[config.mk]
export PLATFORM = asap7
export DESIGN_NAME = sector_read_ctrl_flat
export DESIGN_NICKNAME = d
export VERILOG_FILES = /design/src/rtl/sector_read_ctrl_pkg.sv /design/src/rtl/sector_read_ctrl_if.sv /design/src/rtl/crc16_ccitt_byte.sv /design/src/rtl/sector_read_ctrl.sv /design/src/flat_wrapper.sv
export SDC_FILE = /design/constraint.sdc
export NUM_CORES = 1
export LEC_CHECK = 0
export ABC_CLOCK_PERIOD_IN_PS = 540
export BUFFER_PORTS_ARGS = -buffer_cell BUFx2_ASAP7_75t_R
export CORE_ASPECT_RATIO = 1.25
export CORE_UTILIZATION = 38
export CORNER = BC
export DETAILED_ROUTE_END_ITERATION = 10
export SETUP_SLACK_MARGIN = 10.0
export SLEW_MARGIN = 20
export SYNTH_ARGS = -nofsm -noshare
export SYNTH_HDL_FRONTEND = slang
export SYNTH_SLANG_ARGS = --single-unit
[constraint.sdc]
# times in ps, capacitances in fF
create_clock -name i_Clk -period 540 [get_ports i_Clk]
set_input_delay 108 -clock i_Clk [delete_from_list [all_inputs] [get_ports i_Clk]]
set_output_delay 108 -clock i_Clk [all_outputs]
set_load 5 [all_outputs]
[src/rtl/sector_read_ctrl_pkg.sv]
// Shared floppy definitions: completion status codes, address-mark bytes,
// the largest legal ID size code, the CRC preset and a helper that turns a
// size code into the last payload byte offset.
package sector_read_ctrl_pkg;

  typedef enum logic [2:0] {
    ST_OK        = 3'd0,
    ST_NOT_FOUND = 3'd1,
    ST_NO_DAM    = 3'd2,
    ST_CRC_ERR   = 3'd3,
    ST_BAD_SIZE  = 3'd4,
    ST_ABORTED   = 3'd5
  } status_e;

  localparam logic [7:0]  MARK_A1  = 8'hA1;
  localparam logic [7:0]  MARK_FE  = 8'hFE;
  localparam logic [7:0]  MARK_FB  = 8'hFB;
  localparam logic [7:0]  MARK_F8  = 8'hF8;
  localparam logic [7:0]  SIZE_MAX = 8'd3;
  localparam logic [15:0] CRC_INIT = 16'hFFFF;

  // (128 << sz) - 1; size 3 gives 1023, the top of the 10-bit byte counter.
  function automatic logic [9:0] sector_last(input logic [1:0] sz);
    logic [10:0] n;
    n = 11'd128 << sz;
    return 10'(n - 11'd1);
  endfunction

endpackage

[src/rtl/sector_read_ctrl_if.sv]
// Host side of the sector read controller.
//   request : i_Req, i_ReqTrack/Side/Sector, i_Abort (host -> controller)
//   stream  : o_Data, o_DataValid, o_ByteIndex     (controller -> host)
//   status  : o_Busy, o_Done, o_Status, o_Deleted  (controller -> host)
interface sector_read_ctrl_if;
  logic       i_Req;
  logic [7:0] i_ReqTrack;
  logic [7:0] i_ReqSide;
  logic [7:0] i_ReqSector;
  logic       i_Abort;
  logic       o_Busy;
  logic [7:0] o_Data;
  logic       o_DataValid;
  logic [9:0] o_ByteIndex;
  logic       o_Done;
  logic [2:0] o_Status;
  logic       o_Deleted;

  modport master (
    output i_Req, i_ReqTrack, i_ReqSide, i_ReqSector, i_Abort,
    input  o_Busy, o_Data, o_DataValid, o_ByteIndex, o_Done, o_Status, o_Deleted
  );

  modport slave (
    input  i_Req, i_ReqTrack, i_ReqSide, i_ReqSector, i_Abort,
    output o_Busy, o_Data, o_DataValid, o_ByteIndex, o_Done, o_Status, o_Deleted
  );
endinterface

[src/rtl/crc16_ccitt_byte.sv]
// One byte step of CRC-16-CCITT (poly 0x1021, MSB first), combinational.
//   crc_in  : running CRC
//   data    : byte to fold in
//   crc_out : updated CRC
module crc16_ccitt_byte (
  input  logic [15:0] crc_in,
  input  logic [7:0]  data,
  output logic [15:0] crc_out
);
  logic [7:0]  t;
  logic [7:0]  x;
  logic [15:0] xw;

  // Table-free byte form: the eight shift/xor steps collapse into three
  // shifted copies of the folded top byte.
  always_comb begin
    t       = crc_in[15:8] ^ data;
    x       = t ^ {4'h0, t[7:4]};
    xw      = {8'h00, x};
    crc_out = {crc_in[7:0], 8'h00} ^ (xw << 12) ^ (xw << 5) ^ xw;
  end
endmodule

[src/rtl/sector_read_ctrl.sv]
// Floppy sector read sequencer: hunts for a matching ID header, finds the
// data address mark inside a bounded gap, streams the payload, checks CRC
// and reports a status with a one-cycle o_Done.
//   i_Clk, i_Reset      : clock, async active-high reset
//   host                : request / payload stream / status (slave modport)
//   i_Index             : one-cycle index pulse
//   i_Sync/i_Data/i_Valid : MFM byte stream
//   i_Hdr*              : CRC-good ID field from the header parser
// Build option: SECTOR_READ_DELETED_EN accepts the F8 (deleted) data mark.
module sector_read_ctrl
  import sector_read_ctrl_pkg::*;
#(
  parameter int MAX_REVS  = 2,
  parameter int GAP_BYTES = 64
) (
  input  logic       i_Clk,
  input  logic       i_Reset,
  sector_read_ctrl_if.slave host,
  input  logic       i_Index,
  input  logic       i_Sync,
  input  logic [7:0] i_Data,
  input  logic       i_Valid,
  input  logic       i_HdrValid,
  input  logic [7:0] i_HdrTrack,
  input  logic [7:0] i_HdrSide,
  input  logic [7:0] i_HdrSector,
  input  logic [7:0] i_HdrSize
);
  localparam int GW = $clog2(GAP_BYTES + 1);

  typedef enum logic [3:0] {
    S_IDLE, S_HUNT, S_DAM_SYNC, S_DAM_A1, S_DAM_MARK,
    S_DATA, S_CRC_HI, S_CRC_LO, S_CHECK
  } state_t;

  state_t        state;
  logic [7:0]    req_trk, req_side, req_sec;
  logic [1:0]    size_q;
  logic [3:0]    idx_cnt, idx_nxt;
  logic [GW-1:0] gap_cnt;
  logic [1:0]    a1_cnt;
  logic [9:0]    byte_cnt;
  logic          no_dam;
  logic [15:0]   crc, crc_nxt, rd_crc;
  logic          busy_q, done_q, dvalid_q;
  logic [7:0]    data_q;
  logic [9:0]    bidx_q;
  status_e       status_q;
  logic          hdr_match, rev_limit;
`ifdef SECTOR_READ_DELETED_EN
  logic          deleted_q;
`endif

  crc16_ccitt_byte u_crc (.crc_in(crc), .data(i_Data), .crc_out(crc_nxt));

  assign hdr_match = i_HdrValid && (i_HdrTrack == req_trk) &&
                     (i_HdrSide == req_side) && (i_HdrSector == req_sec);
  // Limit is judged on the post-pulse count so termination lands the cycle
  // right after the final index pulse.
  assign idx_nxt   = (i_Index && idx_cnt != 4'(MAX_REVS)) ? idx_cnt + 4'd1 : idx_cnt;
  assign rev_limit = (idx_nxt == 4'(MAX_REVS));

  always_ff @(posedge i_Clk or posedge i_Reset) begin
    if (i_Reset) begin
      state    <= S_IDLE;
      req_trk  <= '0;
      req_side <= '0;
      req_sec  <= '0;
      size_q   <= '0;
      idx_cnt  <= '0;
      gap_cnt  <= '0;
      a1_cnt   <= '0;
      byte_cnt <= '0;
      no_dam   <= 1'b0;
      crc      <= CRC_INIT;
      rd_crc   <= '0;
      busy_q   <= 1'b0;
      done_q   <= 1'b0;
      dvalid_q <= 1'b0;
      data_q   <= '0;
      bidx_q   <= '0;
      status_q <= ST_OK;
`ifdef SECTOR_READ_DELETED_EN
      deleted_q <= 1'b0;
`endif
    end else begin
      done_q   <= 1'b0;
      dvalid_q <= 1'b0;
      if (state != S_IDLE) idx_cnt <= idx_nxt;

      if (state != S_IDLE && host.i_Abort) begin
        state    <= S_IDLE;
        busy_q   <= 1'b0;
        done_q   <= 1'b1;
        status_q <= ST_ABORTED;
      end else begin
        case (state)
          S_IDLE: begin
            // done_q high means we left CHECK this very cycle; drop the request.
            if (host.i_Req && !done_q) begin
              req_trk  <= host.i_ReqTrack;
              req_side <= host.i_ReqSide;
              req_sec  <= host.i_ReqSector;
              idx_cnt  <= '0;
              gap_cnt  <= '0;
              byte_cnt <= '0;
              no_dam   <= 1'b0;
              status_q <= ST_OK;
`ifdef SECTOR_READ_DELETED_EN
              deleted_q <= 1'b0;
`endif
              busy_q   <= 1'b1;
              state    <= S_HUNT;
            end
          end
          S_HUNT: begin
            if (rev_limit) begin
              state    <= S_IDLE;
              busy_q   <= 1'b0;
              done_q   <= 1'b1;
              status_q <= no_dam ? ST_NO_DAM : ST_NOT_FOUND;
            end else if (hdr_match) begin
              if (i_HdrSize > SIZE_MAX) begin
                state    <= S_IDLE;
                busy_q   <= 1'b0;
                done_q   <= 1'b1;
                status_q <= ST_BAD_SIZE;
              end else begin
                size_q  <= i_HdrSize[1:0];
                gap_cnt <= '0;
                state   <= S_DAM_SYNC;
              end
            end
          end
          S_DAM_SYNC: begin
            if (rev_limit) begin
              state    <= S_IDLE;
              busy_q   <= 1'b0;
              done_q   <= 1'b1;
              status_q <= no_dam ? ST_NO_DAM : ST_NOT_FOUND;
            end else if (i_Sync) begin
              crc    <= CRC_INIT;
              a1_cnt <= '0;
              state  <= S_DAM_A1;
            end else if (i_Valid) begin
              if (gap_cnt == GW'(GAP_BYTES - 1)) begin
                no_dam <= 1'b1;
                state  <= S_HUNT;
              end else begin
                gap_cnt <= gap_cnt + GW'(1);
              end
            end
          end
          S_DAM_A1: begin
            if (i_Valid) begin
              crc <= crc_nxt;
              if (i_Data != MARK_A1) begin
                no_dam <= 1'b1;
                state  <= S_HUNT;
              end else if (a1_cnt == 2'd2) begin
                state <= S_DAM_MARK;
              end else begin
                a1_cnt <= a1_cnt + 2'd1;
              end
            end
          end
          S_DAM_MARK: begin
            if (i_Valid) begin
              crc      <= crc_nxt;
              byte_cnt <= '0;
              if (i_Data == MARK_FB) begin
                state <= S_DATA;
`ifdef SECTOR_READ_DELETED_EN
              end else if (i_Data == MARK_F8) begin
                deleted_q <= 1'b1;
                state     <= S_DATA;
`endif
              end else begin
                no_dam <= 1'b1;
                state  <= S_HUNT;
              end
            end
          end
          S_DATA: begin
            if (i_Valid) begin
              crc      <= crc_nxt;
              data_q   <= i_Data;
              dvalid_q <= 1'b1;
              bidx_q   <= byte_cnt;
              if (byte_cnt == sector_last(size_q)) state <= S_CRC_HI;
              else byte_cnt <= byte_cnt + 10'd1;
            end
          end
          S_CRC_HI: if (i_Valid) begin
            rd_crc[15:8] <= i_Data;
            state        <= S_CRC_LO;
          end
          S_CRC_LO: if (i_Valid) begin
            rd_crc[7:0] <= i_Data;
            state       <= S_CHECK;
          end
          S_CHECK: begin
            state    <= S_IDLE;
            busy_q   <= 1'b0;
            done_q   <= 1'b1;
            status_q <= (crc == rd_crc) ? ST_OK : ST_CRC_ERR;
          end
          default: state <= S_IDLE;
        endcase
      end
    end
  end

  assign host.o_Busy      = busy_q;
  assign host.o_Done      = done_q;
  assign host.o_Data      = data_q;
  assign host.o_DataValid = dvalid_q;
  assign host.o_ByteIndex = bidx_q;
  assign host.o_Status    = status_q;
`ifdef SECTOR_READ_DELETED_EN
  assign host.o_Deleted   = deleted_q;
`else
  assign host.o_Deleted   = 1'b0;
`endif
endmodule

[src/flat_wrapper.sv]
// flat-port wrapper written by rule: the top's interface ports become plain ports
module sector_read_ctrl_flat import sector_read_ctrl_pkg::*;
#(
  parameter int MAX_REVS  = 2,
  parameter int GAP_BYTES = 64
)
  (i_Clk, i_Reset, i_Index, i_Sync, i_Data, i_Valid, i_HdrValid, i_HdrTrack, i_HdrSide, i_HdrSector, i_HdrSize, host_i_Req, host_i_ReqTrack, host_i_ReqSide, host_i_ReqSector, host_i_Abort, host_o_Busy, host_o_Data, host_o_DataValid, host_o_ByteIndex, host_o_Done, host_o_Status, host_o_Deleted);
  sector_read_ctrl_if host_i ();
  input  logic i_Clk;
  input  logic i_Reset;
  input  logic i_Index;
  input  logic i_Sync;
  input  logic [7:0] i_Data;
  input  logic i_Valid;
  input  logic i_HdrValid;
  input  logic [7:0] i_HdrTrack;
  input  logic [7:0] i_HdrSide;
  input  logic [7:0] i_HdrSector;
  input  logic [7:0] i_HdrSize;
  input wire logic [$bits(host_i.i_Req)-1:0] host_i_Req;
  input wire logic [$bits(host_i.i_ReqTrack)-1:0] host_i_ReqTrack;
  input wire logic [$bits(host_i.i_ReqSide)-1:0] host_i_ReqSide;
  input wire logic [$bits(host_i.i_ReqSector)-1:0] host_i_ReqSector;
  input wire logic [$bits(host_i.i_Abort)-1:0] host_i_Abort;
  output wire logic [$bits(host_i.o_Busy)-1:0] host_o_Busy;
  output wire logic [$bits(host_i.o_Data)-1:0] host_o_Data;
  output wire logic [$bits(host_i.o_DataValid)-1:0] host_o_DataValid;
  output wire logic [$bits(host_i.o_ByteIndex)-1:0] host_o_ByteIndex;
  output wire logic [$bits(host_i.o_Done)-1:0] host_o_Done;
  output wire logic [$bits(host_i.o_Status)-1:0] host_o_Status;
  output wire logic [$bits(host_i.o_Deleted)-1:0] host_o_Deleted;
  assign host_i.i_Req = host_i_Req;
  assign host_i.i_ReqTrack = host_i_ReqTrack;
  assign host_i.i_ReqSide = host_i_ReqSide;
  assign host_i.i_ReqSector = host_i_ReqSector;
  assign host_i.i_Abort = host_i_Abort;
  assign host_o_Busy = host_i.o_Busy;
  assign host_o_Data = host_i.o_Data;
  assign host_o_DataValid = host_i.o_DataValid;
  assign host_o_ByteIndex = host_i.o_ByteIndex;
  assign host_o_Done = host_i.o_Done;
  assign host_o_Status = host_i.o_Status;
  assign host_o_Deleted = host_i.o_Deleted;
  sector_read_ctrl #(.MAX_REVS(MAX_REVS), .GAP_BYTES(GAP_BYTES)) u_core (.i_Clk(i_Clk), .i_Reset(i_Reset), .host(host_i), .i_Index(i_Index), .i_Sync(i_Sync), .i_Data(i_Data), .i_Valid(i_Valid), .i_HdrValid(i_HdrValid), .i_HdrTrack(i_HdrTrack), .i_HdrSide(i_HdrSide), .i_HdrSector(i_HdrSector), .i_HdrSize(i_HdrSize));
endmodule
# Yosys cells after proc, flatten, opt, wreduce, memory -nomap -nowiden
# Index checks and enable logic that the tools add are counted.
[classes]
add_sub_neg = 5
n_bitwise = 8
n_mux = 83
shift = 1
n_lt_le_gt_ge = 1
eq_ne = 51
reduce_logical = 28
[ops]
columns = ["operator", "n"]
rows = [
  ["$mux 4", 21],
  ["$mux 7", 8],
  ["$mux 16", 3],
  ["$mux 10", 4],
  ["$pmux 16 s2", 1],
  ["$pmux 4 s8", 1],
  ["$pmux 10 s3", 1],
  ["$ne 2x2->1 const B", 14],
  ["$eq 8x8->1", 3],
  ["$mux 1", 23],
  ["$reduce_and 11->1", 2],
  ["$mux 3", 7],
  ["$pmux 7 s3", 1],
  ["$eq 16x16->1", 1],
  ["$eq 4x3->1 const B", 4],
  ["$mux 2", 8],
  ["$xor 16x13->16", 1],
  ["$xor 16x16->16", 1],
  ["$xor 16x8->16", 1],
  ["$ne 3x2->1 const B", 5],
  ["$reduce_and 5->1", 3],
  ["$eq 4x2->1 const B", 3],
  ["$ne 4x1->1 const B", 3],
  ["$pmux 3 s4", 1],
  ["37 further kinds", 57],
]
[word_totals]
in_bits = 72
output_inout_bits = 25
regBits = 110

# Longest topological paths before layout
# Gate-level depths: netlist of the first run.
[depth]
word_depth = 8
mapped_depth = 10

# Modules after synthesis
# A second synthesis of the first run with hierarchy kept.
[unflattened]
cells_unflattened = 648
area_unflattened_um2 = 93.195
[modules_own_cells]
columns = ["mod", "seq_area_each_um2", "cells_per_inst", "instances", "area_each_um2"]
rows = [
  ["sector_read_ctrl", 41.699, 623, 1, 89.215],
  ["crc16_ccitt_byte", 0.000, 25, 1, 3.980],
]

# Least setup slack after synthesis of the first run
# OpenSTA, ideal clock, no wires.
[synth_timing]
kind = "input to register"
startpoint = "in i_HdrSide[0]"
endpoint = "reg u_core.gap_cnt[1]"
stages = 7
setup_slack_ps = 228.3
n_path_buf = 0
arrival_time_ps = 296.0
cell_sequence = "XNOR2x2 OR4x1 OR5x1 OR4x1 AOI211x1 NAND2x2 OAI22x1"
[synth_via]
elab_chain_cells = 5
[synth_lines]
columns = ["item", "line", "rtl"]
rows = [
  ["start: declaration", "flat_wrapper.sv:17", "input logic [7:0] i_HdrSide;"],
  ["$eq 8x8->1", "sector_read_ctrl.sv:57", "(i_HdrSide == req_side) && (i_HdrSector == req_sec);"],
  ["$logic_and 1x1->1", "sector_read_ctrl.sv:56", "assign hdr_match = i_HdrValid && (i_HdrTrack == req_trk) &&"],
  ["$logic_and 1x1->1", "sector_read_ctrl.sv:57", ""],
  ["$ne 2x1->1 (no line)", "n/a", ""],
  ["$reduce_and 10->1 (no line)", "n/a", ""],
  ["end signal: assignment", "sector_read_ctrl.sv:150", "gap_cnt <= gap_cnt + GW'(1);"],
  ["end: declaration", "sector_read_ctrl.sv:40", "logic [GW-1:0] gap_cnt;"],
]
# No other way between the ends.
# A chain may end at the register's enable or synchronous reset.

# Worst setup path in the final report of the first run
[layout_timing]
startpoint = "reg u_core.state[1]"
endpoint = "reg u_core.byte_cnt[0]"
[layout_via]
elab_chain_cells = 4
word_cells_on_any_way = 13
classes_between = "eq/ne: 6; mux: 1; bitwise: 1; reduce/logical: 5"
[layout_lines]
columns = ["item", "line", "rtl"]
rows = [
  ["start: declaration", "sector_read_ctrl.sv:36", "state_t state;"],
  ["start signal: assignment", "sector_read_ctrl.sv:65", "state <= S_IDLE;"],
  ["start signal: assignment", "sector_read_ctrl.sv:92", "state <= S_IDLE;"],
  ["start signal: assignment", "sector_read_ctrl.sv:113", "state <= S_HUNT;"],
  ["parallel branches: the longest is 4 deep, another holds $reduce_and 6->1", "n/a", ""],
  ["end signal: assignment", "sector_read_ctrl.sv:191", "else byte_cnt <= byte_cnt + 10'd1;"],
  ["end: declaration", "sector_read_ctrl.sv:42", "logic [9:0] byte_cnt;"],
]
# Several ways; the timed one is not identified.

==> flow_summary.toml, run 1 <==
[run_status]
status = "completed"

[clock_network]
numCtsBuffers = 9
clock_sinks = 110
cts.clk_slew.worst_paths_ps = 24
cts_resized = 0
cts_root_buf = "BUFx4"
cts_setup_buffers = 0
h-tree-depth = 3
cts_tree = "built"
clock_latency_ps = 52
cts_buffer_depth = 2
cts_hold_buf = 0

[drt]
drt-wirelength-per-cell_um = 1.939
first_pass_iters = 3
route.vias.total = 6280
via_per_inst = 6.611
remaining_drc_errors = 0
finalWirelength_um = 1842
initialDrtViolationCount = 121
ant_nets = 0

[critical_path]
crit_path_end_kind = "flop"
startpoint_type = "flop"
cp_max_fo = 24
crit_type = "flop to flop"
r2r_cells = 6
cp.required_ps = 577
crit_arrival_ps = 414
rr_endpoint = "u_core.byte_cnt[0]$_DFFE_PP0P_"
crit_start = "u_core.state[1]$_DFFE_PP0P_"
r2r_slack_ps = 163
r2r-start = "u_core.state[1]$_DFFE_PP0P_"
critical_path.endpoint = "u_core.byte_cnt[0]$_DFFE_PP0P_"

[sta]
maxSlewViolCount = 0
rsz0062_at_grt = "no"
fin_crit_ps = 376.8
finalSetupTns_ps = 0
final.setup_skew_ps = 5.042
worstMarginPinSlew_ps = 180.1
slew_headroom_pct = 43.73
period_share_pct = 69.78
finalHoldViolCount = 0
fmax_mhz = 2654
setup_violations = 0

[global_route]
grt-ovfl-total = 0
grt_pass1_vias = 5943
grt_first_pass_wirelength_um = 2982
grt_max_degree = 63
grtUsageTotal_pct = 7.270

[synth]
synth_area_leader_cell = "DFFASRHQNx1"
synth_common_cells = "DFFASRHQNx1 (110), NAND2x1 (83), OA21x2 (79), INVx1 (57), XOR2x2 (33)"
synth-async-reset-ratio_pct = 100.0
synth-seq-cells = 110
netlist_area_um2 = 94.04
synthDistinctLibCells = 42
yosysTopAreaCellShare_pct = 44.34
synthCells = 630
seq_area_frac_synth_pct = 44.34
ys_top_cells_by_area = "DFFASRHQNx1 (44%), OA21x2 (8.6%), NAND2x1 (7.7%)"
yosysMostFrequentCell = "DFFASRHQNx1"
syn_avg_cell_area_um2 = 0.1493
synth_ff_type = "DFFASRHQNx1"
yosys_warnings = 1

[floorplanning]
initial_core_util_pct = 38.76
core_area_um2 = 242.6
die_y_um = 19.59
ioPinCount = 97
die_x_um = 16.07
rows = 64
dieArea_um2 = 314.8

[hold_path]
holdCritStartpoint = "u_core.gap_cnt[6]$_DFFE_PP0P_"
holdCritPathClass = "flop to flop"

[pwr]
p_leak_nw = 56.37
power_w = 0.001729
power_density_mw_per_mm2 = 15910
ir_drop_v = 0.003029

[finish]
area_delta_synth_final_pct = 15.53
nets = 890
drive_gt1_share_pct = 35.64
fill_cells = 1314
final_util_pct = 44.78
fin_area_um2 = 108.7
diodes = 0

[flow_run]
maxCapViolCount = 0

[placed_design]
hpwlAfterDp_um = 1366
gp_congestion = 0.5678
portBuffers = 95
dpl-instance-area_um2 = 106.9
-- report_power, final --
group / switching [W] / total [W] / internal [W]
clock: 0.000104 / 0.000176 / 0.0000722
sequential: 0.000138 / 0.000622 / 0.000484
combinational: 0.000416 / 0.000930 / 0.000514
-- layout by cell type, fill, tap and decap left out, drive strengths merged, types with 7 or more instances in the layout --
cell type / synthesis / routed
AND4: 7 / 7
OR3: 15 / 15
AND3: 27 / 27
AOI21: 26 / 26
OA211: 7 / 7
OR4: 17 / 17
OR2: 9 / 9
OA21: 79 / 79
OR5: 9 / 9
XNOR2: 27 / 27
DFFASRHQN: 110 / 110
XOR2: 33 / 33
BUF: 29 / 109
AO21: 32 / 32
TIEHI: 1 / 110
NAND2: 85 / 85
INV: 57 / 60
AND2: 13 / 13
NOR2: 12 / 12
OAI21: 12 / 12
-- how the worst min path moves through the flow --
stage	end	cells after the start	slack (ps)
after detailed placement	u_core.gap_cnt[6]$_DFFE_PP0P_	1	37
final	u_core.gap_cnt[6]$_DFFE_PP0P_	1	37
after CTS	u_core.gap_cnt[6]$_DFFE_PP0P_	1	37
after floorplan	u_core.gap_cnt[6]$_DFFE_PP0P_	1	36
after global placement	u_core.gap_cnt[6]$_DFFE_PP0P_	1	37
after global routing	u_core.gap_cnt[6]$_DFFE_PP0P_	1	38
-- critical path, cell delays in order (launching register included) --
cell and delay (ps):
DFFASRHQNx1 80, AND4x1 57, NOR2x1 28, OR3x1 57, INVx1 86, AND2x2 33
AO21x1 12
-- layer usage --
| metal | vias up | track usage, % | wire length (um) |
|---|---|---|---|
| M1 | 2400 | - | - |
| M2 | 3553 | 16.44 | 739 |
| M3 | 281 | 14.58 | 900 |
| M4 | 46 | 2.742 | 152 |
| M5 | 0 | 1.792 | 50 |
| M6 | 0 | 0 | 0 |
| M7 | - | 0 | 0 |
-- metrics by stage --
stage | cells | setup slack [ps] | hold WS (ps)
floorplan | 739 | 127.7 | 35.71
global placement | 935 | 174.2 | 36.76
detailed placement | 935 | 170.9 | 37.05
CTS | 950 | 166.8 | 37.27
global route | 950 | 152.2 | 38.21
finish | 950 | 163.2 | 36.81
-- area by class of cell --
cell class | count | area, um2 | share of cell area [%]
Clock buffer | 12 | 1.458 | 1.342
Clock inverter | 3 | 0.3062 | 0.2818
Inverter | 57 | 2.508 | 2.308
Multi-Input combinational cell | 432 | 46.93 | 43.20
Sequential cell | 110 | 41.70 | 38.38
Tap cell | 128 | 3.732 | 3.435
Tie cell | 111 | 4.855 | 4.469
Timing Repair Buffer | 97 | 7.159 | 6.589
-- registers in the layout, summed over array words and instances (netlist names) --
name / flops
u_core.state: 4
u_core.host.o_ByteIndex: 10
u_core.host.o_Busy: 1
u_core.no_dam: 1
u_core.req_sec: 8
u_core.idx_cnt: 4
u_core.rd_crc: 16
u_core.host.o_DataValid: 1
u_core.host.o_Status: 3
u_core.req_side: 8
u_core.host.o_Data: 8
u_core.a1_cnt: 2
u_core.host.o_Done: 1
u_core.gap_cnt: 7
u_core.byte_cnt: 10
u_core.req_trk: 8
u_core.crc: 16
u_core.size_q: 2
-- cell families after synthesis --
logic type,after synthesis,share of synthesized area [%]
xor+xnor,60,10.23
compound gates,174,20.12
flops,110,44.34
fa+ha+maj,1,0.1395
other cells,2,0.09302
simple gates,197,19.41
buf+inv,86,5.659
(Power assumes the default switching activity.)
==> inputs of run 2 (changes only) <==
--- a/config.mk
+++ b/config.mk
@@ -5,7 +5,7 @@
 export SDC_FILE = /design/constraint.sdc
 export NUM_CORES = 1
 export LEC_CHECK = 0
-export ABC_CLOCK_PERIOD_IN_PS = 540
+export ABC_CLOCK_PERIOD_IN_PS = 370
 export BUFFER_PORTS_ARGS = -buffer_cell BUFx2_ASAP7_75t_R
 export CORE_ASPECT_RATIO = 1.25
 export CORE_UTILIZATION = 38
==> constraint.sdc (replaced) <==
# times in ps, capacitances in fF
create_clock -name i_Clk -period 370 [get_ports i_Clk]
set_input_delay 74 -clock i_Clk [delete_from_list [all_inputs] [get_ports i_Clk]]
set_output_delay 74 -clock i_Clk [all_outputs]
set_load 5 [all_outputs]
==> run 2 against run 1 <==
Effect of this change:
- non-clock buffer count up 9
- combinational power up 48%
- power increased by 47%
- final area increased by 0.74%
- critical path depth is 1 higher
- critical endpoint is now u_core.gap_cnt[1]$_DFFE_PP0P_
- largest power group unchanged
==> flow_summary.toml, run 2 (synthesized netlist as in run 1, its figures left out) <==
[floorplanning]
die_y_um = 19.59
core_area_um2 = 242.6
rows = 64
dieArea_um2 = 314.8
initial_core_util_pct = 38.76
die_x_um = 16.07
ioPinCount = 97

[sta]
fmax_mhz = 3180
fin_crit_ps = 314.5
finalSetupTns_ps = 0
setup_ws_ps = 55.51
maxSlewViolCount = 0
final.setup_skew_ps = 5.114
slew_headroom_pct = 58.09
finalHoldViolCount = 0
worstMarginPinSlew_ps = 134.1
period_share_pct = 85.00
rsz0062_at_grt = "no"
setup_violations = 0

[drt]
wl_m3_um = 913
first_pass_iters = 4
ant_nets = 0
route.m4.wl_um = 164
drt-wirelength-per-cell_um = 1.969
finalWirelength_um = 1888
wl_m2_um = 749
initialDrtViolationCount = 178
route.vias.total = 6348
remaining_drc_errors = 0
via_per_inst = 6.619

[global_route]
grt-ovfl-total = 0
grt_first_pass_wirelength_um = 3070
grt_max_degree = 53
grt_pass1_vias = 6012
grtUsageTotal_pct = 7.492

[clock_network]
cts_root_buf = "BUFx4"
cts_buffer_depth = 2
clock_sinks = 110
cts_hold_buf = 0
cts.clk_slew.worst_paths_ps = 22
cts_setup_buffers = 0
cts_tree = "built"
clock_latency_ps = 52
numCtsBuffers = 9
h-tree-depth = 3
cts_resized = 0

[pwr]
ir_drop_v = 0.004582
p_leak_nw = 57.44
power_density_mw_per_mm2 = 23140

[run_status]
status = "completed"

[critical_path]
startpoint_type = "flop"
cp.required_ps = 407
crit_type = "flop to flop"
crit_path_end_kind = "flop"
crit_arrival_ps = 351
cp_max_fo = 14

[finish]
area_delta_synth_final_pct = 16.39
fill_cells = 1294
diodes = 0
fin_area_um2 = 109.5
layout_common_cells = "DFFASRHQNx1 (110), TIEHIx1 (110), BUFx2 (98), NAND2x1 (83), OA21x2 (79)"
top_regs = "u_core.crc: 16 flops, u_core.rd_crc: 16 flops"
drive_gt1_share_pct = 36.34
nets = 899

[placed_design]
portBuffers = 95
place_ws_ps = 62.27
dpl-instance-area_um2 = 107.7
gp_congestion = 0.5489
hpwlAfterDp_um = 1402

[flow_run]
maxCapViolCount = 0

[hold_path]
holdCritPathClass = "input port to asynchronous set/reset pin"
run 2: changes by cell type in the layout (fill, tap and decap cells not counted):
cell	previous run	this run
BUFx2	96	98
BUFx6f	1	2
INVx5	3	0
BUFx3	1	9
BUFx12	2	1
BUFx8	0	2
run 2: area by class of cell:
type	count	area (um2)	area share, %
clock buffers	15	1.720	1.572
inverters	57	2.508	2.291
tie cells	111	4.855	4.436
multi-input cells	432	46.93	42.88
flip-flops and latches	110	41.70	38.10
well taps	128	3.732	3.410
repair buffers	106	8.004	7.313
run 2: metal layers:
layer	part of all wire, %	up-vias	global-route usage (%)
M7	0	-	0
M3	48	277	14.48
M5	3.2	0	2.227
M6	0	0	0
M1	-	2418	-
M2	40	3603	17.13
M4	8.7	50	2.927
run 2: worst max-delay path, cell delays in order, from the launching register on:
cell and delay, ps:
DFFASRHQNx1 77, AND4x1 58, OR2x2 34, NAND2x1 16
OR4x1 30, AOI211x1 39, NAND2x2 26, OAI22x1 17
run 2: final timing paths:
kind | from | to | slack (ps) | cells past startpoint
max in group asynchronous | i_Reset | u_core.crc[1]$_DFFE_PP1P_ | 250 | 3
setup reg to reg | u_core.state[0]$_DFFE_PP0P_ | u_core.gap_cnt[1]$_DFFE_PP0P_ | 56 | 7
setup / recovery | u_core.state[0]$_DFFE_PP0P_ | u_core.gap_cnt[1]$_DFFE_PP0P_ | 56 | 7
hold / removal | i_Reset | u_core.idx_cnt[0]$_DFF_PP0_ | 30 | 2
min in group i_Clk | host_i_ReqTrack[7] | u_core.req_trk[7]$_DFFE_PP0P_ | 34 | 2
hold reg to reg | u_core.gap_cnt[6]$_DFFE_PP0P_ | u_core.gap_cnt[6]$_DFFE_PP0P_ | 38 | 1
run 2: power by group:
part	internal, W	switching (W)	leakage (nW)
Clock	0.000111	0.000142	1.35
Combinational	0.000759	0.000621	43.1
Sequential	0.000707	0.000193	13.0
run 2: metrics by stage:
| stage | util [%] | power, W | hold slack, ps | instances |
|---|---|---|---|---|
| 6_report | 45.11 | 0.002533 | 30.05 | 959 |
| 5_1_grt | 45.11 | 0.002627 | 27.61 | 959 |
| 4_1_cts | 45.11 | 0.002543 | 28.88 | 959 |
| 3_5_place_dp | 44.41 | 0.002295 | 38.17 | 944 |
| 3_3_place_gp | 44.41 | 0.002293 | 37.44 | 944 |
| 2_1_floorplan | - | 0.002138 | 35.71 | 739 |
==> inputs of run 3 (changes only) <==
--- a/config.mk
+++ b/config.mk
@@ -5,7 +5,8 @@
 export SDC_FILE = /design/constraint.sdc
 export NUM_CORES = 1
 export LEC_CHECK = 0
-export ABC_CLOCK_PERIOD_IN_PS = 370
+export ABC_AREA = 1
+export ABC_CLOCK_PERIOD_IN_PS = 290
 export BUFFER_PORTS_ARGS = -buffer_cell BUFx2_ASAP7_75t_R
 export CORE_ASPECT_RATIO = 1.25
 export CORE_UTILIZATION = 38
==> constraint.sdc (replaced) <==
# times in ps, capacitances in fF
create_clock -name i_Clk -period 290 [get_ports i_Clk]
set_input_delay 58 -clock i_Clk [delete_from_list [all_inputs] [get_ports i_Clk]]
set_output_delay 58 -clock i_Clk [all_outputs]
set_load 5 [all_outputs]
==> run 3 against run 2 <==
Effect of this change:
- critical path depth rose by 1
- final area grew 17%
- sequential power down 17%
- sequential share of layout area is 5.6 points lower
- worst hold slack lost 15 ps
- fmax up 18%
- sequential cell count unchanged
- largest power group unchanged
- count of clock-buffer cells in the layout decreased by 5
- global-route usage is 0.11 points lower
- cell count rose by 23%
- combinational power shrank 4%
- setup slack worse by 33 ps
==> flow_summary.toml, run 3 <==
[clock_network]
cts_tree = "built"
clock_latency_ps = 52
cts_setup_buffers = 0
cts_hold_buf = 0
cts_resized = 0
cts_root_buf = "BUFx4"
numCtsBuffers = 9
cts.clk_slew.worst_paths_ps = 25
clock_sinks = 110
cts_buffer_depth = 2
h-tree-depth = 3

[finish]
layout_common_cells = "NOR2x1 (115), DFFASRHQNx1 (110), TIEHIx1 (110), INVx1 (105), BUFx2 (95)"
diodes = 0
final_common_cell = "NOR2x1"
top_regs = "u_core.crc: 16 flops, u_core.rd_crc: 16 flops"
drive_gt1_share_pct = 27.41
final_util_pct = 44.58
area_delta_synth_final_pct = 16.05
nets = 1103
fill_cells = 1568

[synth]
synth_common_cells = "NOR2x1 (115), DFFASRHQNx1 (110), INVx1 (106), NAND2x1 (89), OAI21x1 (70)"
yosysMostFrequentCell = "NOR2x1"
yosysTopAreaCellShare_pct = 37.71
synthCells = 819
synth_ff_type = "DFFASRHQNx1"
syn_avg_cell_area_um2 = 0.1350
seq_area_frac_synth_pct = 37.71
synthDistinctLibCells = 34
yosys_warnings = 1
synth_area_leader_cell = "DFFASRHQNx1"
synth-async-reset-ratio_pct = 100.0
netlist_area_um2 = 110.6
ys_top_cells_by_area = "DFFASRHQNx1 (38%), NOR2x1 (9.1%), OAI21x1 (7.4%)"
synth-seq-cells = 110

[placed_design]
portBuffers = 95
place_ws_ps = 25.04
gp_congestion = 0.5606
hpwlAfterDp_um = 1694

[drt]
first_pass_iters = 3
route.vias.total = 7333
wl_m2_um = 844
wl_m3_um = 1094
route.m4.wl_um = 139
via_per_inst = 6.236
finalWirelength_um = 2132
initialDrtViolationCount = 141
remaining_drc_errors = 0
drt-wirelength-per-cell_um = 1.813
ant_nets = 0

[critical_path]
r2r_slack_ps = 22
cp.required_ps = 327
crit_arrival_ps = 305
startpoint_type = "flop"
rr_endpoint = "u_core.crc[7]$_DFFE_PP1P_"
cp_max_fo = 18
r2r-start = "u_core.state[1]$_DFFE_PP0P_"
r2r_cells = 8
crit_type = "flop to flop"
crit_path_end_kind = "flop"

[floorplanning]
initial_core_util_pct = 38.42
core_area_um2 = 287.8
rows = 70
ioPinCount = 97
die_y_um = 21.07
die_x_um = 17.26
dieArea_um2 = 363.6

[global_route]
grt_first_pass_wirelength_um = 3450
m2_usage_pct = 16.06
grt_pass1_vias = 6972
grt_use_m3_pct = 15.71
grt-ovfl-total = 0
grtUsageTotal_pct = 7.381
top_usage_layer = "M2"
grt_max_degree = 36
use_m4_pct = 2.168

[pwr]
power_frac_seq_pct = 31.0
power_w = 0.002403
power_frac_clock_pct = 13.8
netSwitchingFraction_pct = 44.61
p_sw_w = 0.001072
ir_drop_v = 0.005001
intPower_w = 0.001331
p_leak_nw = 69.35
power_frac_comb_pct = 55.2
power_density_mw_per_mm2 = 18730

[sta]
maxSlewViolCount = 0
finalHoldViolCount = 0
fmax_mhz = 3738
worstMarginPinSlew_ps = 142.8
setup_ws_ps = 22.49
period_share_pct = 92.25
setup_violations = 0
slew_headroom_pct = 55.38
final.setup_skew_ps = 4.503
finalSetupTns_ps = 0
fin_crit_ps = 267.5
rsz0062_at_grt = "no"
holdWs_ps = 14.87

[run_status]
status = "completed"

[hold_path]
holdCritPathClass = "input port to flop"
whs_path_depth = 2
hold_end = "u_core.req_side[4]$_DFFE_PP0P_"
holdCritStartpoint = "host_i_ReqSide[4]"

[flow_run]
maxCapViolCount = 0
==> run 3: kinds of logic after synthesis <==
| family | synth area share (%) |
|---|---|
| xor gates and xnor gates | 11.02 |
| DFF | 37.71 |
| other | 0.07911 |
| AOI/OAI and AO/OA | 20.12 |
| and+or+nand+nor | 24.51 |
| buffers and inverters | 6.553 |
==> run 3: worst max-delay path: stages (launching register included) <==
cell and delay [ps]:
DFFASRHQNx1 63, INVx1 36, AND2x2 27, BUFx3 26, AOI21x1 23, NAND2x2 17
BUFx3 33, OAI21x1 13, OAI21x1 7
==> run 3: per-stage QoR <==
stage,instance area [um2],cells
2_1_floorplan,115.4,928
3_3_place_gp,126.3,1160
3_5_place_dp,126.3,1160
4_1_cts,128.3,1176
5_1_grt,128.3,1176
6_report,128.3,1176
==> run 3: area by class of cell <==
cell class	count	area [um2]	area share, %
Clock buffer	10	1.152	0.8976
Sequential cell	110	41.70	32.50
Tap cell	140	4.082	3.181
Timing Repair Buffer	115	8.850	6.897
Clock inverter	6	0.8311	0.6477
Tie cell	111	4.855	3.784
Inverter	116	5.307	4.136
Multi-Input combinational cell	568	61.54	47.96
==> run 3: worst max path at each step <==
stage / start / to / slack (ps) / cells past startpoint
after floorplan: u_core.idx_cnt[0]$_DFF_PP0_ / u_core.crc[0]$_DFFE_PP1P_ / 36 / 11
after global placement: i_Index / u_core.crc[11]$_DFFE_PP1P_ / 28 / 11
after detailed placement: i_Index / u_core.crc[15]$_DFFE_PP1P_ / 25 / 11
after CTS: u_core.state[1]$_DFFE_PP0P_ / u_core.crc[15]$_DFFE_PP1P_ / 25 / 8
after global routing: u_core.state[2]$_DFFE_PP0P_ / u_core.gap_cnt[4]$_DFFE_PP0P_ / 13 / 12
final: u_core.state[1]$_DFFE_PP0P_ / u_core.crc[7]$_DFFE_PP1P_ / 22 / 8
==> run 3: power by group through the flow <==
stage	registers (W)	logic (W)	clock network [W]
2_1_floorplan	0.000746	0.00118	0
3_3_place_gp	0.000761	0.00133	0
3_5_place_dp	0.000761	0.00133	0
4_1_cts	0.000747	0.00134	0.000340
5_1_grt	0.000756	0.00139	0.000356
6_report	0.000746	0.00133	0.000331
==> run 3: metal layers <==
layer | up-vias | part of all wire, %
M1 | 2930 | -
M2 | 4075 | 40
M3 | 280 | 51
M4 | 48 | 6.5
M5 | 0 | 2.5
M6 | 0 | 0
M7 | - | 0
